<file path="src/rtl/lstm_cell_state_update.sv">
// LSTM cell-state update c_t = f*c_prev + i*g with an internal c_prev buffer and a fixed 4-stage pipeline.
// Optional build macro LSTM_CELL_ROUND_EN: round half up before the FRAC shift (default build truncates).
module lstm_cell_state_update #(
    parameter int INT_BITS   = 4,
    parameter int HIDDEN_NUM = 32,
    parameter int IDX_W      = $clog2(HIDDEN_NUM)
) (
    input  logic             clk,
    input  logic             rst,
    input  logic             in_vld,
    input  logic             seq_start,
    input  logic [15:0]      f_data,
    input  logic [15:0]      i_data,
    input  logic [15:0]      g_data,
    output logic             out_vld,
    output logic [15:0]      out_data,
    output logic [IDX_W-1:0] out_idx,
    output logic             step_done
);

    localparam int FRAC = 16 - INT_BITS;
    localparam logic [IDX_W-1:0] LAST_IDX = IDX_W'(HIDDEN_NUM - 1);
    localparam logic [IDX_W-1:0] ZERO_IDX = IDX_W'(0);
    localparam logic [IDX_W-1:0] ONE_IDX  = IDX_W'(1);
`ifdef LSTM_CELL_ROUND_EN
    localparam logic signed [32:0] RND_BIAS = 33'sd1 <<< (FRAC - 1);
`endif

    function automatic logic [15:0] sat16(input logic signed [32:0] v);
        logic [15:0] r;
        if (v > 33'sd32767) begin
            r = 16'h7FFF;
        end else if (v < -33'sd32768) begin
            r = 16'h8000;
        end else begin
            r = v[15:0];
        end
        return r;
    endfunction

    logic [IDX_W-1:0]   widx_r;
    logic               zero_step_r;
    logic [IDX_W-1:0]   idx_s;
    logic               zs_s;
    logic [IDX_W-1:0]   widx_nxt_s;
    logic               zero_step_nxt_s;

    logic signed [15:0] mem_r [HIDDEN_NUM];

    logic               s1_vld_r;
    logic [IDX_W-1:0]   s1_idx_r;
    logic signed [15:0] s1_f_r;
    logic signed [15:0] s1_i_r;
    logic signed [15:0] s1_g_r;
    logic signed [15:0] s1_cprev_r;

    logic               s2_vld_r;
    logic [IDX_W-1:0]   s2_idx_r;
    logic signed [31:0] s2_p1_r;
    logic signed [31:0] s2_p2_r;

    logic               s3_vld_r;
    logic [IDX_W-1:0]   s3_idx_r;
    logic signed [32:0] s3_sum_r;

    logic signed [32:0] sum_adj_s;
    logic signed [32:0] shifted_s;
    logic [15:0]        c_t_s;

    logic               out_vld_r;
    logic [15:0]        out_data_r;
    logic [IDX_W-1:0]   out_idx_r;
    logic               step_done_r;

    // Element index and zero_step resolution for the incoming element, plus next counter state
    always_comb begin
        idx_s           = widx_r;
        zs_s            = zero_step_r;
        widx_nxt_s      = widx_r;
        zero_step_nxt_s = zero_step_r;
        if (in_vld) begin
            // seq_start resyncs: the element becomes idx 0 of a step with no history
            if (seq_start) begin
                idx_s = ZERO_IDX;
                zs_s  = 1'b1;
            end else begin
                idx_s = widx_r;
                zs_s  = zero_step_r;
            end
            if (idx_s == LAST_IDX) begin
                widx_nxt_s      = ZERO_IDX;
                zero_step_nxt_s = 1'b0;
            end else begin
                widx_nxt_s      = idx_s + ONE_IDX;
                zero_step_nxt_s = zs_s;
            end
        end else begin
            widx_nxt_s      = widx_r;
            zero_step_nxt_s = zero_step_r;
        end
    end

    // Write index counter and zero_step flag
    always_ff @(posedge clk) begin
        if (rst) begin
            widx_r      <= ZERO_IDX;
            zero_step_r <= 1'b1;
        end else begin
            widx_r      <= widx_nxt_s;
            zero_step_r <= zero_step_nxt_s;
        end
    end

    // Four-stage datapath: capture/read, multiply, add, shift-saturate-output
    always_ff @(posedge clk) begin
        if (rst) begin
            s1_vld_r    <= 1'b0;
            s1_idx_r    <= ZERO_IDX;
            s1_f_r      <= 16'sd0;
            s1_i_r      <= 16'sd0;
            s1_g_r      <= 16'sd0;
            s1_cprev_r  <= 16'sd0;
            s2_vld_r    <= 1'b0;
            s2_idx_r    <= ZERO_IDX;
            s2_p1_r     <= 32'sd0;
            s2_p2_r     <= 32'sd0;
            s3_vld_r    <= 1'b0;
            s3_idx_r    <= ZERO_IDX;
            s3_sum_r    <= 33'sd0;
            out_vld_r   <= 1'b0;
            out_data_r  <= 16'h0000;
            out_idx_r   <= ZERO_IDX;
            step_done_r <= 1'b0;
        end else begin
            s1_vld_r <= in_vld;
            if (in_vld) begin
                s1_idx_r   <= idx_s;
                s1_f_r     <= f_data;
                s1_i_r     <= i_data;
                s1_g_r     <= g_data;
                s1_cprev_r <= zs_s ? 16'sd0 : mem_r[idx_s];
            end
            s2_vld_r <= s1_vld_r;
            s2_idx_r <= s1_idx_r;
            s2_p1_r  <= 32'(s1_f_r) * 32'(s1_cprev_r);
            s2_p2_r  <= 32'(s1_i_r) * 32'(s1_g_r);
            s3_vld_r <= s2_vld_r;
            s3_idx_r <= s2_idx_r;
            s3_sum_r <= 33'(s2_p1_r) + 33'(s2_p2_r);
            out_vld_r   <= s3_vld_r;
            step_done_r <= s3_vld_r && (s3_idx_r == LAST_IDX);
            if (s3_vld_r) begin
                out_data_r <= c_t_s;
                out_idx_r  <= s3_idx_r;
            end
        end
    end

`ifdef LSTM_CELL_ROUND_EN
    assign sum_adj_s = s3_sum_r + RND_BIAS;
`else
    assign sum_adj_s = s3_sum_r;
`endif
    assign shifted_s = sum_adj_s >>> FRAC;
    assign c_t_s     = sat16(shifted_s);

    // c_t write-back; a same-index read is always at least HIDDEN_NUM cycles away, so no bypass
    always_ff @(posedge clk) begin
        if (!rst && s3_vld_r) begin
            mem_r[s3_idx_r] <= c_t_s;
        end
    end

    assign out_vld   = out_vld_r;
    assign out_data  = out_data_r;
    assign out_idx   = out_idx_r;
    assign step_done = step_done_r;

endmodule

</file>
<file path="config.mk">
export PLATFORM = asap7
export DESIGN_NAME = lstm_cell_state_update
export DESIGN_NICKNAME = d
export VERILOG_FILES = /design/src/rtl/lstm_cell_state_update.sv
export SDC_FILE = /design/constraint.sdc
export NUM_CORES = 2
export LEC_CHECK = 0
export ABC_CLOCK_PERIOD_IN_PS = 940
export BUFFER_PORTS_ARGS = -buffer_cell BUFx2_ASAP7_75t_R
export CAP_MARGIN = 20
export CELL_PAD_IN_SITES_DETAIL_PLACEMENT = 1
export CELL_PAD_IN_SITES_GLOBAL_PLACEMENT = 1
export CORE_UTILIZATION = 40
export CORNER = BC
export DETAILED_ROUTE_END_ITERATION = 7
export HOLD_SLACK_MARGIN = 3.0
export PLACE_DENSITY = 0.74
export SLEW_MARGIN = 20
export SYNTH_ARGS = -nofsm -noshare
export SYNTH_HDL_FRONTEND = slang
export SYNTH_SLANG_ARGS = --single-unit
</file>
<file path="constraint.sdc">
# times in ps, capacitances in fF
create_clock -name clk -period 940 [get_ports clk]
set_clock_uncertainty 15 [all_clocks]
set_input_delay 47 -clock clk [delete_from_list [all_inputs] [get_ports clk]]
set_output_delay 47 -clock clk [all_outputs]
set_load 1 [all_outputs]
</file>
# [Yosys cells after proc, flatten, opt, wreduce, memory -nomap -nowiden]
# Memories as Yosys holds them, arrays and structs flattened.
# Index checks and enable logic that the tools add are counted.
[word_totals] regBits=208 ramBits=512 wordCells=43 n_memories=1
[mem_list] memory="mem_r" words=32 word_bits=16 read_ports=1 rd_clocked_by_memory_dff=0 write_ports=1 line_no="48" text="logic signed [15:0] mem_r [HIDDEN_NUM];"
[op_classes] addsub=2 n_mul=2 order_cmp=2 eq_ne=2 muxes=12 reduce_logical=3
[ops] operator="$mul 16x16->32" n=2
[ops] operator="$mux 16" n=3
[ops] operator="$add 32x32->33" n=1
[ops] operator="$gt 21x16->1 const B" n=1
[ops] operator="$lt 21x16->1 const B" n=1
[ops] operator="$mux 5" n=4
[ops] operator="$eq 5x5->1 const B" n=2
[ops] operator="$add 5x1->5 const B" n=1
[ops] operator="$mux 1" n=5
[ops] operator="$logic_and 1x1->1" n=2
[ops] operator="$logic_not 1->1" n=1

# [Logic depth before layout (Yosys ltp)]
# An unclocked memory read counts as a cell.
[depth] depth_word=5 mapped_depth=28

# [Worst setup path after synthesis]
# Ideal clock, no wire load.
[synth_path] kind="reg-to-reg" from="register s1_i_r[0]" to="register s2_p2_r[30]" t_arrival_ps=699.6 t_required_ps=909.9 path_slack_ps=210.4 stages_incl_launch_ff=26 n_path_buf=3 period_less_slack_ps=729.6 cell_sequence="DFFHQNx1 > BUFx2 > BUFx2 > BUFx2 > NOR2x1 > FAx1 > INVx1 > FAx1 > OR3x1 > INVx1 > FAx1 > XOR2x2 > FAx1 > INVx1 > FAx1 > MAJx2 > MAJx2 > OA211x2 > OR4x1 > AO21x2 > OA211x2 > OR5x1 > OA211x2 > OR4x1 > AOI21x1 > OA21x2"
[synth_via] elab_chain_cells=1
[synth_rtl] element="start: declaration" line_no="53" text="logic signed [15:0] s1_i_r;"
[synth_rtl] element="start signal: assignment" line_no="139" text="s1_i_r <= i_data;"
[synth_rtl] element="$mul 16x16->32" line_no="146" text="s2_p2_r <= 32'(s1_i_r) * 32'(s1_g_r);"
[synth_rtl] element="end signal: assignment" line_no="146"
[synth_rtl] element="end: declaration" line_no="60" text="logic signed [31:0] s2_p2_r;"
# No other way between the ends.
# A chain may end at the register's enable or synchronous reset.

# [Final worst setup path]
[layout_path] from="register s1_g_r[3]" to="register s2_p2_r[30]"
[layout_via] elab_chain_cells=1
[layout_rtl] element="start: declaration" line_no="54" text="logic signed [15:0] s1_g_r;"
[layout_rtl] element="start signal: assignment" line_no="140" text="s1_g_r <= g_data;"
[layout_rtl] element="$mul 16x16->32" line_no="146"
# No other way between the ends.

==> reports/metrics.cfg <==
[synthesis]
yosys.area.top_type_share_pct = 28.5
synth_nets = 6472
syn_area_per_cell_um2 = 0.122
ys_types = 36
ys.flop_type = DFFHQNx1
yosysMostFrequentCell = NOR2x1
synth_common_cells = NOR2x1 (1015), INVx1 (832), DFFHQNx1 (708)
netlist_area_um2 = 726
synth_area_leaders = DFFHQNx1 (28%), FAx1 (13%), NOR2x1 (12%)
async_reset_ff_share_pct = 0
synth_cells = 5957
yosys.area.top_type = DFFHQNx1
yosysSeqAreaShare_pct = 28.5
ys_ff_latch = 708
yosysWarnings = 1

[detailed_routing]
wire_per_inst_um = 2.65
ant_nets = 0
drt-vias-per-instance = 7.67
drt_iter0_drc = 1193
drc = 0
first_pass_iters = 4
vias = 48100
drt-total-wl_mm = 16.6

[global_routing]
grt_max_degree = 133
grt_pass1_wl_mm = 25.7
grtUsageTotal_pct = 9.96
grt_pass1_vias = 46700
gr-total-overflow = 0

[cts]
cts_buffer_depth = 3
cts_tree = built
insertion_delay_ps = 75
cts.repair.resized = 0
htreeDepth = 2
cts_sinks = 708
postCtsSetupRepairBufs = 0
path_clk_slew_ps = 14
cts-root-buf = BUFx16f
numCtsBuffers = 39

[power_and_ir_drop]
p_per_area_nw_per_um2 = 4980
ir_drop_mv = 2.90
leakage_nw = 530
totalPowerFinal_w = 0.00376

[setup_path]
crit_path_max_fanout = 18
r2r_cells = 22
reg2reg_from = s1_g_r[3]
critPathArrivalTime_ps = 823
endpoint_kind = flop
crit_required_ps = 987
r2r-end = s2_p2_r[30]
critical_path_class = flop to flop
start_kind = flop
r2r_slack_ps = 164

[floorplanning]
die_area_um2 = 1990
placementRows = 157
core-area_um2 = 1800
die_y_um = 44.6
die-width_um = 44.6
start_util_pct = 40.2
io_pins = 75

[place]
gp_congestion = 0.574
dp_slack_ps = 165
place_hpwl_mm = 11.4
port_buffers = 74

[timing]
fmax_mhz = 1290
slew_headroom_pct = 17.9
hold_violations = 0
finalSetupTns_ps = 0
period_share_pct = 82.5
slew_violations = 0
layout_setup_ws_ps = 164
worst_pin_slew_ps = 263
setup_viol = 0
fin_crit_ps = 776
rsz0062_at_grt = no

[run]
max_cap_violations = 0

[hold_path]
hp-class = input pin to flop
hold_start = in_vld
holdPathEnd = s1_cprev_r[0]
hold_depth = 3

[layout]
syn2layout_area_growth_pct = 3.97
insertedDiodeCount = 0
drive_gt1_share_pct = 27.6
fillers = 11000
nets = 6368

[outcome]
outcome = finished clean

where the power goes:
group	switching (W)	total (W)	leakage, nW	internal, W
Sequential	0.0000860	0.00132	101	0.00123
Clock	0.000435	0.00105	20.8	0.000619
Combinational	0.000743	0.00138	408	0.000639
cell type report:
type / instances / area (µm²) / area share [%]
Multi-Input combinational cell: 3967 / 450 / 59.7
Sequential cell: 708 / 206 / 27.4
Inverter: 832 / 36.4 / 4.83
Timing Repair Buffer: 305 / 28.4 / 3.76
Clock buffer: 57 / 19.3 / 2.56
Tap cell: 393 / 11.5 / 1.52
Clock inverter: 10 / 2.32 / 0.307
worst max-delay path, cell delays in order (launching register included):
cell	delay, ps
DFFHQNx1	94
NOR2x1	31
FAx1	40
INVx1	15
FAx1	69
OR3x1	34
INVx1	14
FAx1	49
XOR2x2	32
FAx1	56
INVx1	17
FAx1	23
MAJx2	28
MAJx2	23
OA211x2	26
OR4x1	27
AO21x2	21
OA211x2	25
OR5x1	34
OA211x2	31
OR4x1	30
AOI21x1	9
OA21x2	17
worst max path at each step:
| stage | from | to | slack, ps | depth (start not counted) |
|---|---|---|---|---|
| floorplan | s1_i_r[0] | s2_p2_r[30] | 210 | 25 |
| global placement | s1_g_r[3] | s2_p2_r[30] | 166 | 22 |
| detailed placement | s1_g_r[3] | s2_p2_r[30] | 165 | 24 |
| CTS | s1_g_r[3] | s2_p2_r[30] | 162 | 24 |
| global route | s1_g_r[3] | s2_p2_r[30] | 136 | 24 |
| finish | s1_g_r[3] | s2_p2_r[30] | 164 | 22 |
stage by stage:
stage	hold slack, ps	instances	util [%]	area (µm²)
after floorplan	17.8	5957	-	726
after global placement	18.2	6023	39.6	714
after detailed placement	18.3	6048	39.9	720
after CTS	3.31	6260	41.7	752
after global routing	6.77	6272	41.8	754
final	10.8	6272	41.8	754
cell families after synthesis:
family	count (synthesis)	synth area share (%)
AO/OA/AOI/OAI	1131	16.3
XOR/XNOR	318	7.03
adder cells (fa/ha/maj)	571	15.0
buffers and inverters	1282	9.54
flip-flops	708	28.5
AND/OR/NAND/NOR	1947	23.8
repair_timing:
item / in CTS / in global routing
setup endpoints to repair: 0 / 0
hold endpoints to repair: 52 / 0
hold buffers: 145 / 0
cells in the final DEF, fill, tap and decap left out, types with 3 or more instances in the layout:
cell	count
BUFx24	35
AO22x1	5
OA21x2	187
DFFHQNx1	707
BUFx12	17
OR2x2	99
INVx1	830
NOR2x1	1013
XOR2x2	121
BUFx2	226
AOI21x1	37
MAJx2	108
OA22x2	9
AO32x1	4
OA31x2	3
AO221x1	134
BUFx4f	4
FAx1	463
BUFx16f	7
AOI211x1	3
OR3x1	135
OAI22x1	3
AO21x1	578
XNOR2x2	197
NAND2x1	167
OAI21x1	10
BUFx6f	12
OA211x2	146
AO21x2	3
OR5x1	4
BUFx10	18
AND2x2	363
OR4x1	53
BUFx3	43
AND3x1	38
INVx3	3
AO211x2	4
AND4x1	71
state kept, by name, indices dropped and copies added, names as in the netlist, 5 cells and up:
signal,count
s3_idx_r,5
s1_idx_r,5
out_data,16
s2_idx_r,5
s3_sum_r,21
s2_p1_r,32
s1_f_r,16
mem_r,512
out_idx,5
s1_cprev_r,16
widx_r,5
s1_i_r,16
s1_g_r,16
s2_p2_r,32
routing by layer:
layer	wire length [µm]	vias to the layer above	global-route usage (%)
M7	0	-	0
M6	1	0	0
M5	182	2	0.867
M4	1240	140	1.34
M3	8610	2058	21.9
M2	6580	28300	23.9
M1	-	17600	-
Power figures use the tool's default switching activity.
